[config.mk]
export PLATFORM = ihp-sg13g2
export DESIGN_NAME = uart_ahb_master
export DESIGN_NICKNAME = d
export VERILOG_FILES = /design/src/rtl/uart_ahb_pkg.sv /design/src/rtl/uart_ahb_tx_ser.sv /design/src/rtl/uart_ahb_master.sv
export SDC_FILE = /design/constraint.sdc
export NUM_CORES = 1
export LEC_CHECK = 0
export BUFFER_PORTS_ARGS = -buffer_cell sg13g2_buf_2
export CAP_MARGIN = 5
export CORE_UTILIZATION = 57
export DETAILED_ROUTE_END_ITERATION = 12
export GPL_TIMING_DRIVEN = 0
export PLACE_DENSITY = 0.91
export SYNTH_ARGS = -nofsm -noshare
export SYNTH_HDL_FRONTEND = slang
export SYNTH_SLANG_ARGS = --single-unit
[constraint.sdc]
create_clock -name clk -period 1.76 [get_ports clk]
set_input_delay 0.264 -clock clk [delete_from_list [all_inputs] [get_ports clk]]
set_output_delay 0.264 -clock clk [all_outputs]
set_load 0.01 [all_outputs]
[src/rtl/uart_ahb_pkg.sv]
// Shared definitions for the UART-to-AHB command bridge: FSM states, opcode and
// response bytes, AHB transfer types and the fixed 32-bit bus widths.
`ifndef AHB_ADDR_WIDTH
`define AHB_ADDR_WIDTH 32
`endif
`ifndef AHB_DATA_WIDTH
`define AHB_DATA_WIDTH 32
`endif

package uart_ahb_pkg;

  typedef enum logic [2:0] {
    IDLE  = 3'd0,
    ADDR  = 3'd1,
    DATA  = 3'd2,
    AHB_A = 3'd3,
    AHB_D = 3'd4,
    RESP  = 3'd5
  } state_e;

  localparam logic [7:0] OP_WRITE = 8'h57;  // 'W'
  localparam logic [7:0] OP_READ  = 8'h52;  // 'R'
  localparam logic [7:0] RSP_OK   = 8'h4B;  // 'K'
  localparam logic [7:0] RSP_ERR  = 8'h45;  // 'E'
  localparam logic [7:0] RSP_BAD  = 8'h3F;  // '?'
  localparam logic [7:0] RSP_TMO  = 8'h54;  // 'T'

  localparam logic [1:0] HTRANS_IDLE   = 2'b00;
  localparam logic [1:0] HTRANS_NONSEQ = 2'b10;

  localparam int unsigned RESP_BYTES = 5;

endpackage

[src/rtl/uart_ahb_tx_ser.sv]
// Response serialiser: loads up to five bytes (MSB first) and presents them one
// at a time on a valid/ready handshake; done_o pulses as the last byte leaves.
module uart_ahb_tx_ser
  import uart_ahb_pkg::*;
(
  input  logic                      clk,
  input  logic                      rst,
  input  logic                      load_i,
  input  logic [8*RESP_BYTES-1:0]   bytes_i,
  input  logic [2:0]                len_i,
  input  logic                      tx_ready_i,
  output logic                      tx_valid_o,
  output logic [7:0]                tx_data_o,
  output logic                      done_o
);

  logic [8*(RESP_BYTES-1)-1:0] buf_q;
  logic [2:0]                  left_q;
  logic                        valid_q;
  logic [7:0]                  data_q;

  always_ff @(posedge clk) begin
    if (rst) begin
      buf_q   <= '0;
      left_q  <= '0;
      valid_q <= 1'b0;
      data_q  <= '0;
    end else if (load_i) begin
      data_q  <= bytes_i[8*RESP_BYTES-1 -: 8];
      buf_q   <= bytes_i[8*(RESP_BYTES-1)-1:0];
      left_q  <= len_i;
      valid_q <= (len_i != 3'd0);
    end else if (valid_q && tx_ready_i) begin
      if (left_q == 3'd1) begin
        valid_q <= 1'b0;
        left_q  <= '0;
      end else begin
        data_q  <= buf_q[8*(RESP_BYTES-1)-1 -: 8];
        buf_q   <= {buf_q[8*(RESP_BYTES-2)-1:0], 8'h00};
        left_q  <= left_q - 3'd1;
      end
    end
  end

  assign tx_valid_o = valid_q;
  assign tx_data_o  = data_q;
  assign done_o     = valid_q & tx_ready_i & (left_q == 3'd1);

endmodule

[src/rtl/uart_ahb_master.sv]
// UART command frames ('W'/'R' + address [+ data]) turned into single AHB
// transfers with a short byte response. Optional idle timeout: UART_AHB_MASTER_TIMEOUT_EN.
`ifndef AHB_ADDR_WIDTH
`define AHB_ADDR_WIDTH 32
`endif
`ifndef AHB_DATA_WIDTH
`define AHB_DATA_WIDTH 32
`endif

module uart_ahb_master
  import uart_ahb_pkg::*;
#(
  parameter int unsigned TIMEOUT_CYCLES = 100000
) (
  input  logic                       clk,
  input  logic                       rst,
  input  logic                       rx_valid,
  input  logic [7:0]                 rx_data,
  output logic                       rx_ready,
  output logic                       tx_valid,
  output logic [7:0]                 tx_data,
  input  logic                       tx_ready,
  output logic [1:0]                 htrans,
  output logic [`AHB_ADDR_WIDTH-1:0] haddr,
  output logic                       hwrite,
  output logic [`AHB_DATA_WIDTH-1:0] hwdata,
  input  logic                       hready,
  input  logic                       hresp,
  input  logic [`AHB_DATA_WIDTH-1:0] hrdata
);

  localparam int AW = `AHB_ADDR_WIDTH;
  localparam int DW = `AHB_DATA_WIDTH;

  if (TIMEOUT_CYCLES < 2 || TIMEOUT_CYCLES > 32'h00FF_FFFF) begin : g_bad_timeout
    $error("TIMEOUT_CYCLES must lie in 2..2^24-1");
  end

  state_e            state_q, state_d;
  logic [1:0]        cnt_q, cnt_d;
  logic              is_write_q, is_write_d;
  logic [AW-1:0]     addr_q, addr_d;
  logic [DW-1:0]     data_q, data_d;
  logic              rx_ready_q;
  logic [AW-1:0]     haddr_q;
  logic              hwrite_q;
  logic [DW-1:0]     hwdata_q;

  logic              rx_fire;
  logic              timeout_hit;
  logic              load;
  logic [8*RESP_BYTES-1:0] load_bytes;
  logic [2:0]        load_len;
  logic              tx_done;

  assign rx_fire = rx_valid & rx_ready_q;

`ifdef UART_AHB_MASTER_TIMEOUT_EN
  logic [23:0] idle_cnt_q;
  logic        in_frame;

  assign in_frame = (state_q == ADDR) || (state_q == DATA);

  always_ff @(posedge clk) begin
    if (rst || !in_frame || rx_fire) idle_cnt_q <= '0;
    else                              idle_cnt_q <= idle_cnt_q + 24'd1;
  end

  assign timeout_hit = in_frame && !rx_fire && (idle_cnt_q == 24'(TIMEOUT_CYCLES - 1));
`else
  assign timeout_hit = 1'b0;
`endif

  // NOTE: every signal written here gets a default first, so no latch is inferred.
  always_comb begin
    state_d    = state_q;
    cnt_d      = cnt_q;
    is_write_d = is_write_q;
    addr_d     = addr_q;
    data_d     = data_q;
    load       = 1'b0;
    load_bytes = '0;
    load_len   = 3'd0;
    case (state_q)
      IDLE: begin
        if (rx_fire) begin
          if (rx_data == OP_WRITE || rx_data == OP_READ) begin
            is_write_d = (rx_data == OP_WRITE);
            cnt_d      = 2'd0;
            state_d    = ADDR;
          end else begin
            load       = 1'b1;
            load_bytes = {RSP_BAD, 32'h0};
            load_len   = 3'd1;
            state_d    = RESP;
          end
        end
      end
      ADDR, DATA: begin
        if (rx_fire) begin
          if (state_q == ADDR) addr_d = {addr_q[AW-9:0], rx_data};
          else                 data_d = {data_q[DW-9:0], rx_data};
          cnt_d = cnt_q + 2'd1;
          if (cnt_q == 2'd3) begin
            state_d = (state_q == ADDR && is_write_q) ? DATA : AHB_A;
          end
        end else if (timeout_hit) begin
          load       = 1'b1;
          load_bytes = {RSP_TMO, 32'h0};
          load_len   = 3'd1;
          state_d    = RESP;
        end
      end
      AHB_A: begin
        if (hready) state_d = AHB_D;
      end
      AHB_D: begin
        if (hready) begin
          load    = 1'b1;
          state_d = RESP;
          if (hresp) begin
            load_bytes = {RSP_ERR, 32'h0};
            load_len   = 3'd1;
          end else if (is_write_q) begin
            load_bytes = {RSP_OK, 32'h0};
            load_len   = 3'd1;
          end else begin
            load_bytes = {RSP_OK, hrdata};
            load_len   = 3'd5;
          end
        end
      end
      RESP: begin
        if (tx_done) state_d = IDLE;
      end
      default: state_d = IDLE;
    endcase
  end

  // NOTE: state is updated with non-blocking assignments; the reset is synchronous,
  // so it is just the first branch of the clocked block.
  always_ff @(posedge clk) begin
    if (rst) begin
      state_q    <= IDLE;
      cnt_q      <= '0;
      is_write_q <= 1'b0;
      addr_q     <= '0;
      data_q     <= '0;
      rx_ready_q <= 1'b0;
      haddr_q    <= '0;
      hwrite_q   <= 1'b0;
      hwdata_q   <= '0;
    end else begin
      state_q    <= state_d;
      cnt_q      <= cnt_d;
      is_write_q <= is_write_d;
      addr_q     <= addr_d;
      data_q     <= data_d;
      rx_ready_q <= (state_d == IDLE) || (state_d == ADDR) || (state_d == DATA);
      // Bus address/direction only change when a new transfer starts.
      if (state_d == AHB_A && state_q != AHB_A) begin
        haddr_q  <= addr_d;
        hwrite_q <= is_write_q;
      end
      if (state_q == AHB_A && hready) hwdata_q <= data_q;
    end
  end

  uart_ahb_tx_ser u_tx_ser (
    .clk        (clk),
    .rst        (rst),
    .load_i     (load),
    .bytes_i    (load_bytes),
    .len_i      (load_len),
    .tx_ready_i (tx_ready),
    .tx_valid_o (tx_valid),
    .tx_data_o  (tx_data),
    .done_o     (tx_done)
  );

  assign rx_ready = rx_ready_q;
  assign htrans   = (state_q == AHB_A) ? HTRANS_NONSEQ : HTRANS_IDLE;
  assign haddr    = haddr_q;
  assign hwrite   = hwrite_q;
  assign hwdata   = hwdata_q;

endmodule

# Word level (Yosys, flattened, before mapping)
# Cells that the tools add are included.
[op_classes]
n_mul = 0
eq_ne = 17
n_addsub = 2
div = 0
n_lt_le_gt_ge = 0
bitwise_logic = 4
reduce_logical = 19
muxes = 45
shift = 0
[op_table]
columns = ["operator", "count"]
rows = [
  ["32-bit 2-to-1 mux", 7],
  ["39-bit case mux with 2 select lines", 1],
  ["38-bit 2-to-1 mux", 2],
  ["3-bit 2-to-1 mux", 13],
  ["39-bit 2-to-1 mux", 1],
  ["36-bit 2-to-1 mux", 1],
  ["8-bit 2-to-1 mux", 3],
  ["8-bit by 7-bit equality test with 1-bit output, second input constant", 2],
  ["3-bit case mux with 5 select lines", 1],
  ["3-bit by 2-bit equality test with 1-bit output, second input constant", 4],
  ["3-bit by 1-bit equality test with 1-bit output, second input constant", 3],
  ["1-bit 2-to-1 mux", 9],
  ["2-bit 2-to-1 mux", 4],
  ["2-bit inequality test, second input constant", 4],
  ["3-bit equality test, second input constant", 2],
  ["3-bit logical NOT", 2],
  ["3-bit case mux with 2 select lines", 1],
  ["3-bit AND reduction", 2],
  ["2-bit nonzero test", 3],
  ["1-bit logical AND", 4],
  ["2-bit case mux with 2 select lines", 1],
  ["2-bit AND reduction", 2],
  ["4-bit AND reduction", 1],
  ["1-bit AND", 3],
  ["9 further kinds", 11],
]
[word_totals]
in_bits = 46
rom_bits = 0
register_bits = 180
latchBits = 0
n_memories = 0
mem_bits_rw = 0
wordCells = 100
output_inout_bits = 77

# Longest topological paths before layout
# Gate-level depths: netlist (run 1).
[depth]
depth_word = 9
ltp_mapped = 9

# Modules after synthesis
# A second synthesis (run 1) with hierarchy kept.
[hier_totals]
hier_cells = 892
area_unflattened_um2 = 15876.0
[modules_own_cells]
columns = ["module", "cells_per_inst", "area_per_inst_um2", "n_inst"]
rows = [
  ["uart_ahb_master", 647, 11505.1, 1],
  ["uart_ahb_tx_ser", 245, 4370.9, 1],
]

# Worst setup path before layout (run 1)
# No wires, ideal clock.
[synth_timing]
kind = "reg2reg"
startpoint = "register state_q[2]"
endpoint = "register haddr_q[0], in the netlist haddr[0]"
stages_incl_launch_ff = 10
required_time_ps = 1638
arrival_ps = 1192
synth_period_minus_slack_ps = 1314
path_slack_ps = 446
n_path_buf = 4
cell_sequence = "dfrbpq_1 buf_8 nand3b_1 buf_8 nor3_2 a221oi_1 a221oi_1 buf_8 buf_16 mux2_1"
[synth_between]
elab_chain_cells = 8
word_cells_on_any_way = 22
cone_classes = "7 x eq/ne; 11 x mux; 4 x reduce/logical"
[synth_lines]
columns = ["item", "line_no", "text"]
rows = [
  ["start, declared", "uart_ahb_master.sv:39", "state_e state_q, state_d;"],
  ["start signal, assigned", "uart_ahb_master.sv:154", "state_q <= state_d;"],
  ["3-bit by 1-bit equality test with 1-bit output", "uart_ahb_master.sv:84, uart_ahb_master.sv:101, uart_ahb_master.sv:105", ""],
  ["1-bit logical AND", "uart_ahb_master.sv:105", "state_d = (state_q == ADDR && is_write_q) ? DATA : AHB_A;"],
  ["1-bit 2-to-1 mux", "uart_ahb_master.sv:105", ""],
  ["3-bit 2-to-1 mux", "uart_ahb_master.sv:104", "if (cnt_q == 2'd3) begin"],
  ["3-bit 2-to-1 mux", "uart_ahb_master.sv:100", "if (rx_fire) begin"],
  ["3-bit case mux with 5 select lines", "uart_ahb_master.sv:84", "case (state_q)"],
  ["3-bit by 2-bit equality test with 1-bit output", "uart_ahb_master.sv:161", "if (state_d == AHB_A && state_q != AHB_A) begin"],
  ["1-bit logical AND", "uart_ahb_master.sv:161", ""],
  ["end signal, assigned", "uart_ahb_master.sv:162", "haddr_q <= addr_d;"],
  ["end, declared", "uart_ahb_master.sv:45", "logic [AW-1:0] haddr_q;"],
]
# Several ways; a longest one is shown, not always the timed one.
# A chain may end at the register's enable or synchronous reset.

# Worst setup path after layout (run 1)
[layout_timing]
startpoint = "register state_q[0]"
endpoint = "register u_tx_ser.buf_q[16]"
[layout_between]
elab_chain_cells = 4
word_cells_on_any_way = 8
cone_classes = "2 x eq/ne; 3 x mux; 3 x reduce/logical"
[layout_lines]
columns = ["item", "line_no", "text"]
rows = [
  ["3-bit equality test / 3-bit logical NOT (equally long branches)", "uart_ahb_master.sv:84", ""],
  ["1-bit case mux with 2 select lines", "uart_ahb_master.sv:84", ""],
  ["2-bit inequality test (no source line) / 2-bit nonzero test (equally long branches)", "--", ""],
  ["2-bit AND reduction (no source line)", "--", ""],
  ["end signal, assigned", "uart_ahb_tx_ser.sv:30", "buf_q <= bytes_i[8*(RESP_BYTES-1)-1:0];"],
  ["end signal, assigned", "uart_ahb_tx_ser.sv:39", "buf_q <= {buf_q[8*(RESP_BYTES-2)-1:0], 8'h00};"],
  ["end, declared", "uart_ahb_tx_ser.sv:17", "logic [8*(RESP_BYTES-1)-1:0] buf_q;"],
]
# Several ways; a longest one is shown, not always the timed one.

==> reports/summary.md, run 1 <==
Among the stages of the critical path, the cell type that occurs most often is sg13g2_buf_8. The number of antenna violations at the first check in global routing is 0. For the worst setup path, the data required time is 1980 ps. The leftover overflow at the end of global routing was 0; the finished layout cell area was 0.0196 sq mm. The clock period could shrink to 1670 ps. Grouping stages by cell kind, the critical path spends the most delay in buffers and inverters. The first global-routing pass estimated 48.7 mm of wire. The area of the core is 0.0257 sq mm, and the static leakage is 0.528 uW.

The final-report max-slew violation count was 0. By area the synthesized netlist is led by sg13g2_dfrbpq_1 59%, sg13g2_nand2_1 11%, sg13g2_a21oi_1 6.9%. At the end of the flow, the number of nets in the layout was 1,298. The logs give 123 for the I/O pin total and 0 for the total inserted antenna cells. The tools report the total length of routed Metal4 wires as 1.83 mm. The checks that failed: max-fanout violations. During placement, the flow inserted port buffers numbering 120. The tightest hold path in the finished design has a slack of 71.6 ps.

CTS saw 180 sinks. Detailed routing inserted a total of 7,031 vias. Sequential fraction of the synthesis area: 58.7%.

The highest metal layer carrying signal wires in the routed design is Metal5. The DRC violation total after the first TritonRoute iteration was 422; the overall routed net length was 31.2 mm. Transition at the pin with the smallest max-transition slack: 380 ps.

In this run the biggest area consumer among cell types represents 58.7% of the synthesized area. In this run, synthesis produced a sequential element count of 180. Static timing analysis puts the maximum clock frequency at 599 MHz. Buffers inserted to repair hold after CTS numbered 0. The critical-path cell with the highest stage delay is sg13g2_dfrbpq_1. For this run, the leading register cell type out of synthesis is sg13g2_dfrbpq_1.

Of all cell types, the one taking the most synthesized area is sg13g2_dfrbpq_1. The number of buffers between clock root and the deepest sink was 3. Entering global routing, the biggest net connects 17 pins.

Across the VDD grid, the largest voltage drop is 8490 uV. Post-route clock period utilization: 94.9%. Critical register-to-register path startpoint: state_q[0]. The Metal2 layer wirelength in the final routing was 17.0 mm; the peak fanout along the critical path was 8. The flow ran to the end, but the final reports show violations. The run gives 832 as the post-synthesis instance total. In this run the worst hold path is classified as input pin to flip-flop. TritonCTS built the clock tree. After synthesis the cells add up to 0.0150 sq mm. The routability congestion estimate was 0.508. Setup repair after global routing left no endpoint under its margin.

For the count of inserted tapcells, the log shows 0. The worst slew slack as a fraction of its limit came out at 84.9%. The synthesized netlist contains 35 unique library cells. Setup violations remaining at the end of the flow were counted as 0. The clock tree skew after final layout is 10.2 ps, and the count of max-cap constraint violations is 0.

Once detail routing completed, the nets flagged for antenna violations numbered 0. The area of the die was 0.0389 sq mm; the max-fanout violation count was 1. The routed length per placed instance was 24.7 um. The per-instance average area after synthesis is 18.0 sq um.

The clock-pin transition on the worst setup and hold timing paths was 30 ps. The first TritonRoute pass finished after 5 iterations. The die is 197 um tall. The Metal3 wire length is 12.3 mm, and the delay of the slowest critical-path stage is 180 ps.

The commonest cells after synthesis are 228 x sg13g2_nand2_1, 180 x sg13g2_dfrbpq_1, 115 x sg13g2_a21oi_1. Dividing the detail-routed via count by the number of cells gives 5.57. For this run, design rule violations remaining after detail routing come to 0. The horizontal die dimension was 197 um; the placed standard-cell area was 0.0178 sq mm. By instance count, the leading cell after synthesis is sg13g2_nand2_1. The count of warnings emitted by yosys was 1. Detailed placement ended at an HPWL of 23.5 mm.

The tools report the overall track demand over capacity in global routing as 10.8%. The H-tree generated during clock tree synthesis spans 5 levels. The run gives 0 ps as the post-route setup TNS. Tracing the worst setup path back leads to its startpoint at state_q[0]. For the count of final hold-check violations, the log shows 0. The number of cell rows was 42. The tools report the nature of the critical path startpoint as a flip-flop.

The signal on the critical path passes through buf_8 > buf_1 > nor2_2 > nand3_1 > buf_4 > nor3_2 > buf_8 > buf_8 > buf_1 > nand2_1 > a221oi_1. The root buffer selected by CTS was sg13g2_buf_8. The setup path with the least slack is of type flip-flop to flip-flop. Cells with a size suffix above 1 make up 16.8% of the layout. The startpoint identified for the worst hold timing path is hrdata[19]. For the worst-skew pair, the clock arrives at the later sink with an insertion delay of 370 ps. Dividing total power by cell area gives a power density of 528 mW/mm^2. STA puts the critical path data arrival time at 1890 ps. The run gives 49 as the number of CTS-inserted buffers. Compared with the post-synthesis result, the final layout area differs by 30.3%.

The via count of the first global-routing pass was 7,185; the critical path buffer and inverter count was 6. The type of destination of the critical path is a flip-flop. For this configuration, the core starts out at a cell density of 58.5%.
==> power by group <==
| group | total [uW] | internal [uW] | switching (uW) |
|---|---|---|---|
| clock | 4000 | 2720 | 1280 |
| sequential | 5760 | 5710 | 48.4 |
| combinational | 566 | 232 | 333 |
| total | 10300 | 8660 | 1660 |
==> logic make-up (layout without fill, tap and decap cells) <==
family	after synthesis	after routing	share of synthesized area (%)
AO/OA/AOI/OAI	187	187	12.6
multiplexers	36	36	4.35
AND/OR/NAND/NOR	326	326	17.1
flip-flops	180	180	58.7
buffers and inverters	97	348	6.74
other	2	181	0.0967
XOR/XNOR	4	4	0.387
==> path summary, 6_finish.rpt <==
path / slack [ps] / cells after the start / endpoint
max: 90 / 11 / u_tx_ser.buf_q[16]
min: 70 / 3 / u_tx_ser.buf_q[19]
max reg2reg: 90 / 11 / u_tx_ser.buf_q[16]
min reg2reg: 300 / 2 / hwdata[24]
==> flip-flops by register name, indices dropped and copies added, names as in the netlist <==
name / count
is_write_q: 1
u_tx_ser.tx_valid_o: 1
addr_q: 32
rx_ready: 1
u_tx_ser.tx_data_o: 8
cnt_q: 2
u_tx_ser.buf_q: 32
data_q: 32
hwdata: 32
hwrite: 1
u_tx_ser.left_q: 3
state_q: 3
haddr: 32
==> timing repair <==
item | in CTS | in global routing
endpoints found under the setup margin | 76 | 56
resized for setup | 10 | 10
setup buffers | 5 | 10
pin swaps | 2 | 2
cloned | 0 | 0
==> layout make-up <==
cell class | count | area [sq um]
Buffer | 65 | 820
Clock buffer | 49 | 1500
Clock inverter | 12 | 65.3
Fill cell | 1021 | 6120
Inverter | 31 | 169
Multi-Input combinational cell | 553 | 5170
Sequential cell | 180 | 8820
Tie cell | 181 | 1310
Timing Repair Buffer | 191 | 1690
==> cell usage in the layout, fill, tap and decap left out <==
cell	count
sg13g2_buf_1	106
sg13g2_nand3b_1	1
sg13g2_nor3_2	2
sg13g2_buf_16	20
sg13g2_nor4_1	1
sg13g2_a22oi_1	8
sg13g2_xor2_1	1
sg13g2_xnor2_1	3
sg13g2_and2_1	4
sg13g2_a21oi_1	115
sg13g2_nor2b_2	2
sg13g2_o21ai_1	29
sg13g2_tielo	1
sg13g2_or2_1	4
sg13g2_inv_1	43
sg13g2_buf_8	48
sg13g2_tiehi	180
sg13g2_dfrbpq_1	180
sg13g2_a21oi_2	2
sg13g2_nor3_1	10
sg13g2_nand4_1	2
sg13g2_nand2_2	3
sg13g2_and4_1	2
sg13g2_nor2b_1	38
sg13g2_nand2_1	227
sg13g2_nor2_1	20
sg13g2_mux2_1	36
sg13g2_nand3_1	3
sg13g2_buf_4	4
sg13g2_nand2b_2	1
sg13g2_a21o_1	4
sg13g2_nand2b_1	3
sg13g2_a221oi_1	29
sg13g2_buf_2	127
sg13g2_nor2_2	3
==> per-stage QoR <==
step                      util, %  total power, uW  setup WS [ps]  instances
final                        76.2            10300           90.1       1262
after global routing         76.2            10600           1.28       1262
after CTS                    75.7            10300           2.21       1251
after detailed placement     69.3             6330           -275       1185
after global placement       67.8             6270            208       1131
after floorplan                 -             6140            446       1011
==> worst min-delay path: stages <==
cell and delay (ps):
sg13g2_buf_2 60, sg13g2_nand2_1 30, sg13g2_a221oi_1 50
==> routing by layer <==
metal / track usage [%] / vias to the layer above
Metal1: - / 3604
Metal2: 28.9 / 3165
Metal5: 0 / -
Metal4: 0.547 / 2
Metal3: 15.5 / 260
(Power assumes the default switching activity.)
==> run 2, diff against run 1 <==
--- a/config.mk
+++ b/config.mk
@@ -6,11 +6,10 @@
 export NUM_CORES = 1
 export LEC_CHECK = 0
 export BUFFER_PORTS_ARGS = -buffer_cell sg13g2_buf_2
-export CAP_MARGIN = 5
-export CORE_UTILIZATION = 57
+export CORE_UTILIZATION = 35
 export DETAILED_ROUTE_END_ITERATION = 12
 export GPL_TIMING_DRIVEN = 0
-export PLACE_DENSITY = 0.91
+export PLACE_DENSITY = 0.63
 export SYNTH_ARGS = -nofsm -noshare
 export SYNTH_HDL_FRONTEND = slang
 export SYNTH_SLANG_ARGS = --single-unit
==> reports/summary.md, run 2 (same netlist as run 1, synthesis figures left out) <==
The flow ran to the end, but the final reports show violations. The final reports fail on max-fanout violations. The tools report the static leakage as 1.51 uW (+190%).

The clock-pin transition on the worst setup and hold timing paths is 30 ps (about the same). The routed length per placed instance was 24.8 um (+0.48%). Number of cell rows: 54 (+29%). The total inserted antenna cells is 0 (unchanged). In this run the critical register-to-register path is launched from state_q[0].

The shortest clock period the worst path allows after layout is 1660 ps (-5.58 ps), and the number of nets in the finished design is 1,305 (+0.54%). The count of final hold-check violations was 0 (unchanged). Area of the die: 0.0586 sq mm (+51%). TritonCTS built the clock tree. Register-to-register path setup slack: 100 ps (about the same).

The logs give 1890 ps (about the same) for the data arrival time of the worst path and 0 (unchanged) for the hold buffer count at cts. Overall power consumption: 10,400 uW (+0.43%). The filler cell count in the final layout was 2,519 (+150%).

The tools report the max-fanout violation count as 1 (unchanged). The worst hold path terminates at u_tx_ser.buf_q[25]. The required arrival time at the worst endpoint is 1990 ps (about the same).

The via count is 6,627 (-5.7%), and the placed standard-cell area is 0.0178 sq mm (about the same). The most frequent standard cell in the layout excluding fill and tap cells was sg13g2_nand2_1. The I/O pin total was 123 (unchanged). The tools report the maximum number of pins on one net before global-route repair as 17 (unchanged). The run gives 0.00882 sq mm (about the same) as the footprint of the flip-flops and latches. The overall routed net length was 31.5 mm (+1.0%); the overall track demand over capacity in global routing was 7.17% (-3.7 points).

The tools report the count of inserted tapcells as 0 (unchanged). The worst voltage drop across the vdd grid was 10,600 uV (+25%). The number of antenna violations at the first check in global routing is 0 (unchanged), and the layout cell share with drive strength beyond 1 is 16.8% (about the same). In the layout the commonest cells are 227 x sg13g2_nand2_1, 180 x sg13g2_tiehi, 179 x sg13g2_dfrbpq_1, 126 x sg13g2_buf_2, 115 x sg13g2_a21oi_1.

The worst setup path is of the flip-flop to flip-flop kind. The via count of the first global-routing pass is 7,020 (-2.3%), and the post-route clock period utilization is 94.6% (-0.32 points). The hold-critical path depth is 3 (unchanged), and the final-report max-slew violation count is 0 (unchanged). Post-route setup TNS: 0 ps (unchanged).

The startpoint identified for the worst hold timing path is hrdata[25]. The power density normalized to cell area came out at 528 mW/mm^2 (about the same). The number of H-tree levels is 5 (unchanged), and the number of nets with antenna violations after detailed routing is 0 (unchanged). For the routability congestion estimate, the log shows 0.476 (-6.3%). The number of setup violations in the final report is 0 (unchanged).

The sink count of the clock tree is 180 (unchanged), and the DRC violation total after the first TritonRoute iteration is 334 (-21%). The min-delay analysis places its worst path in the category input pin to flip-flop. The leftover overflow at the end of global routing came out at 0 (unchanged). The final hold slack came out at 68.3 ps (-3.27 ps). Clock latency at the later pin of the worst-skew pair: 370 ps (about the same).

The peak fanout along the critical path works out to 8 (unchanged). The worst register-to-register path ends at u_tx_ser.buf_q[30]. The horizontal die dimension is 242 um (+23%), and the placed wire-length estimate after detailed placement is 24.7 mm (+5.0%). The logs give 0.0196 sq mm (+0.44%) for the finished layout cell area and 0 (unchanged) for the number of remaining DRC errors. Relative to the synthesized area, the layout overhead comes to 30.8%. The run gives 4 (-1) as the detailed-routing iteration count for the pre-antenna-repair pass.

For the area of the core, the log shows 0.0421 sq mm (+64%). The tree is rooted in a sg13g2_buf_8. For the number of CTS-inserted buffers, the log shows 49 (unchanged). The initial cell density of the core came out at 35.6% (-23 points).

The area used by multi-input combinational logic came out at 0.00517 sq mm (unchanged). The via density per instance was 5.22 (-6.3%). The vertical die dimension was 242 um (+23%). The worst slew slack as a fraction of its limit was 86.3% (+1.5 points); the quantity of I/O buffers inserted on ports was 120 (unchanged). The top achievable clock speed was 601 MHz (+0.34%); the number of buffers between clock root and the deepest sink was 3 (unchanged). The logs give 6.88 ps (-3.29 ps) for the clock tree skew after final layout and 46.6% (-30 points) for the final design utilization. Count of max-cap constraint violations: 0 (unchanged). The worst setup path is captured at a flip-flop. The transition at the pin with the smallest max-transition slack was 342 ps (-37.1 ps).

The nature of the critical path startpoint was a flip-flop. The depth of the worst register-to-register path was 12 (+1). The global-route wire length before repair was 47.7 mm (-2.0%).
run 2: cell types whose count changed in the layout (fill, tap and decap cells not counted):
cell,change
sg13g2_dfrbpq_2,+1
sg13g2_dfrbpq_1,-1
sg13g2_buf_2,-1
sg13g2_buf_4,-2
sg13g2_buf_1,+7
sg13g2_buf_8,+3
run 2: how the worst max path moves through the flow:
stage | start | endpoint | slack (ps)
after floorplan | state_q[2] | haddr[0] | 450
after global placement | rx_data[0] | u_tx_ser.tx_data_o[2] | 140
after detailed placement | state_q[2] | haddr[10] | -340
after CTS | state_q[2] | haddr[21] | 2
after global routing | state_q[2] | rx_ready | -20
final | state_q[0] | u_tx_ser.buf_q[30] | 100
run 2: power breakdown:
group	internal, uW	switching, uW	total [uW]
Sequential	5710	45.1	5750
Clock	2720	1330	4050
Combinational	242	321	563
Total	8660	1700	10400
run 2: layer usage:
metal / vias to the layer above / track usage, % / wire length (um) / share of wire (%)
Metal1: 3615 / - / - / -
Metal3: 72 / 10.8 / 12700 / 40
Metal2: 2940 / 18.7 / 18200 / 58
Metal4: 0 / 0 / 568 / 1.8
Metal5: - / 0 / 0 / 0
run 2: worst max-delay path, cell delays in order (launching register included):
cell and delay [ps]:
sg13g2_dfrbpq_1 190, sg13g2_buf_8 70, sg13g2_buf_1 170, sg13g2_nor2_2 80
sg13g2_buf_1 100, sg13g2_nor2b_2 120, sg13g2_buf_1 90, sg13g2_a21oi_2 100
sg13g2_buf_8 110, sg13g2_buf_8 70, sg13g2_buf_1 170, sg13g2_o21ai_1 100
sg13g2_a221oi_1 160
run 2: timing repair:
| item | CTS | global route |
|---|---|---|
| endpoints found under the hold margin | 0 | 0 |
| setup buffers | 5 | 16 |
| pin swaps | 2 | 3 |
| endpoints found under the setup margin | 80 | 50 |
| gates resized for setup | 13 | 7 |
run 2: layout make-up:
cell class / instances / share of cell area (%)
Clock buffer: 49 / 7.66
Sequential cell: 180 / 44.9
Buffer: 66 / 4.30
Timing Repair Buffer: 197 / 8.93
Inverter: 31 / 0.859
Clock inverter: 12 / 0.333
Multi-Input combinational cell: 553 / 26.3
Tie cell: 181 / 6.69
run 2: through the flow:
step / setup slack, ps / std cells
6_report: 95.7 / 1269
5_1_grt: -22.6 / 1269
4_1_cts: 2.40 / 1252
3_5_place_dp: -338 / 1186
3_3_place_gp: 144 / 1131
2_1_floorplan: 446 / 1011
==> run 3, diff against run 2 <==
--- a/config.mk
+++ b/config.mk
@@ -9,7 +9,7 @@
 export CORE_UTILIZATION = 35
 export DETAILED_ROUTE_END_ITERATION = 12
 export GPL_TIMING_DRIVEN = 0
-export PLACE_DENSITY = 0.63
+export PLACE_DENSITY = 0.52
 export SYNTH_ARGS = -nofsm -noshare
 export SYNTH_HDL_FRONTEND = slang
 export SYNTH_SLANG_ARGS = --single-unit
==> reports/summary.md, run 3 (same netlist as run 1, synthesis figures left out) <==
The number of CTS-inserted buffers is 49 (unchanged). In this run the critical register-to-register path is launched from state_q[2]. Count of final hold-check violations: 0 (unchanged). The leftover overflow at the end of global routing is 0 (unchanged), and the clock latency at the later pin of the worst-skew pair is 380 ps (about the same).

The final design utilization was 46.4% (-0.23 points); the delay of the slowest critical-path stage was 230 ps (+40 ps). For the filler cell count in the final layout, the log shows 2,545 (+1.0%). Setup repair after global routing left no endpoint under its margin. Area added between synthesis and finish: 30.2%. The number of buffers between clock root and the deepest sink is 3 (unchanged), and the maximum number of pins on one net before global-route repair is 17 (unchanged).

The power density normalized to cell area came out at 530 mW/mm^2 (+0.56%). Transition at the pin with the smallest max-transition slack: 355 ps (+12.7 ps). Kind of critical path: flip-flop to flip-flop. The tools report the register-to-register path setup slack as 110 ps (+20 ps). The overall power consumption is 10,400 uW (about the same), and the via count of the first global-routing pass is 7,015 (-0.071%). The run gives 54 (unchanged) as the number of cell rows. The depth of the worst register-to-register path was 12 (unchanged). The tools report the source of the critical timing path as state_q[2].

Peak fanout along the critical path: 8 (unchanged). STA classifies the critical path endpoint as a flip-flop. End of the worst register-to-register path: haddr[14].

The number of nets with antenna violations after detailed routing came out at 0 (unchanged). TritonCTS built the clock tree. Quantity of I/O buffers inserted on ports: 120 (unchanged).

Detailed-routing iteration count for the pre-antenna-repair pass: 7 (+3). STA classifies the critical path startpoint as a flip-flop. The critical path buffer and inverter count works out to 7 (unchanged). The critical-path cell with the highest stage delay is sg13g2_a221oi_1. The run gives 10.9 ps (+4.05 ps) as the clock tree skew after final layout.

The via density per instance works out to 5.13 (-1.8%). The run gives 0 (unchanged) as the number of antenna violations at the first check in global routing. Via count: 6,438 (-2.9%). The post-route clock period utilization came out at 93.5% (-1.1 points). The checks that failed: max-fanout violations. The tools report the number of setup violations in the final report as 0 (unchanged).

The worst slew slack as a fraction of its limit was 85.8% (-0.51 points). The total inserted antenna cells is 0 (unchanged). The post-route setup TNS is 0 ps (unchanged), and the area of the die is 0.0586 sq mm (unchanged). The timing endpoint of the critical path is haddr[14]. The routed length per placed instance is 24.8 um (about the same). Leaving out fill and tap cells, the most frequent cells in the layout are 228 x sg13g2_nand2_1, 180 x sg13g2_tiehi, 179 x sg13g2_dfrbpq_1, 124 x sg13g2_buf_2, 115 x sg13g2_a21oi_1. The vertical die dimension works out to 242 um (unchanged).

The tools report the final-report max-slew violation count as 0 (unchanged). For the area of the core, the log shows 0.0421 sq mm (unchanged). For the initial cell density of the core, the log shows 35.6% (unchanged).

Placed wire-length estimate after detailed placement: 24.7 mm (-0.21%). The routability congestion estimate was 0.482 (+1.3%). The run gives 608 MHz (+1.1%) as the top achievable clock speed.

The top cell family by delay on the critical path is buffers and inverters. For the count of inserted tapcells, the log shows 0 (unchanged). The horizontal die dimension was 242 um (unchanged); the worst voltage drop across the vdd grid was 15,400 uV (+46%). The layout cell share with drive strength beyond 1 was 16.9% (+0.094 points). The run gives 7.11% (-0.058 points) as the overall track demand over capacity in global routing. For the I/O pin total, the log shows 123 (unchanged).

The DRC violation total after the first TritonRoute iteration is 213 (-36%), and the shortest clock period the worst path allows after layout is 1650 ps (-18.8 ps). The signal on the critical path passes through buf_8 > buf_4 > nand3b_1 > buf_8 > buf_8 > nor3_2 > a221oi_1 > a221oi_1 > buf_8 > buf_16 > buf_8 > mux2_1. The tools report the max-fanout violation count as 1 (unchanged). Most numerous cell on the critical path: sg13g2_buf_8.

The count of max-cap constraint violations is 0 (unchanged), and the static leakage is 1.51 uW (about the same). The number of remaining DRC errors was 0 (unchanged); the sink count of the clock tree was 180 (unchanged). The global-route wire length before repair is 47.3 mm (-0.91%), and the clock-pin transition on the worst setup and hold timing paths is 30 ps (about the same). The library cell used most frequently in the layout, excluding fill and tap cells, is sg13g2_nand2_1.

For the number of nets in the finished design, the log shows 1,292 (-1.0%). The run finished, with violations left. The finished layout cell area is 0.0195 sq mm (-0.49%), and the data arrival time of the worst path is 1900 ps (about the same). The critical path depth in cells is 12 (unchanged). Overall routed net length: 31.2 mm (-1.1%). In this run the worst hold path is classified as input pin to flip-flop.

For the required arrival time at the worst endpoint, the log shows 2020 ps (+30 ps). Clock tree synthesis selected as its root buffer the cell sg13g2_buf_8. The number of H-tree levels was 5 (unchanged); the placed standard-cell area was 0.0178 sq mm (about the same).
[run 3: changes by cell type in the layout (fill, tap and decap cells not counted)]
cell / previous run / this run
sg13g2_nand2_1: 227 / 228
sg13g2_nand2_2: 3 / 2
sg13g2_buf_4: 2 / 5
sg13g2_buf_2: 126 / 124
sg13g2_buf_8: 51 / 50
sg13g2_buf_1: 113 / 100
[run 3: power by group]
part	internal, uW	total [uW]	switching, uW
logic	236	551	315
registers	5710	5750	45.7
clock network	2720	4070	1350
[run 3: metal layers]
metal	wire (um)	up-vias	track usage (%)
Metal1	-	3579	-
Metal3	13500	48	11.2
Metal4	258	0	0
Metal2	17400	2811	17.9
Metal5	0	-	0
[run 3: worst min path at each step]
stage,cells past startpoint,slack [ps],from,to
6_report,3,70,hrdata[13],u_tx_ser.buf_q[13]
5_1_grt,3,40,hrdata[10],u_tx_ser.buf_q[10]
4_1_cts,3,40,hrdata[13],u_tx_ser.buf_q[13]
3_5_place_dp,2,290,data_q[31],hwdata[31]
3_3_place_gp,2,280,data_q[31],hwdata[31]
2_1_floorplan,2,270,cnt_q[1],cnt_q[1]
[run 3: what timing repair did]
action                                  CTS  global route
hold buffers                              0             0
pin swaps                                 2             2
gates resized for setup                  12            10
setup buffers                             5             3
endpoints found under the setup margin   72            58
[run 3: cell type report]
class,instances,area (sq um),share of cell area [%]
buffer,66,844,4.32
clock buffer,49,1500,7.70
clock inverter,12,65.3,0.334
inverter,31,169,0.863
multi-input combinational,553,5170,26.4
sequential,180,8820,45.1
tie,181,1310,6.72
timing repair buffer,184,1660,8.50
[run 3: per-stage QoR]
stage | hold slack [ps] | instances | setup WS, ps
after global placement | 284 | 1131 | 142
after floorplan | 273 | 1011 | 446
after global routing | 43.7 | 1256 | 0.644
after CTS | 42.3 | 1253 | 6.15
after detailed placement | 288 | 1187 | -326
final | 66.5 | 1256 | 115
[run 3: worst reg2reg max path, delay by kind of cell (launching register included)]
| family | cells | stage delay (ps) |
|---|---|---|
| flops | 1 | 180 |
| simple gates | 2 | 230 |
| mux | 1 | 160 |
| buf+inv | 7 | 670 |
| compound gates | 2 | 300 |
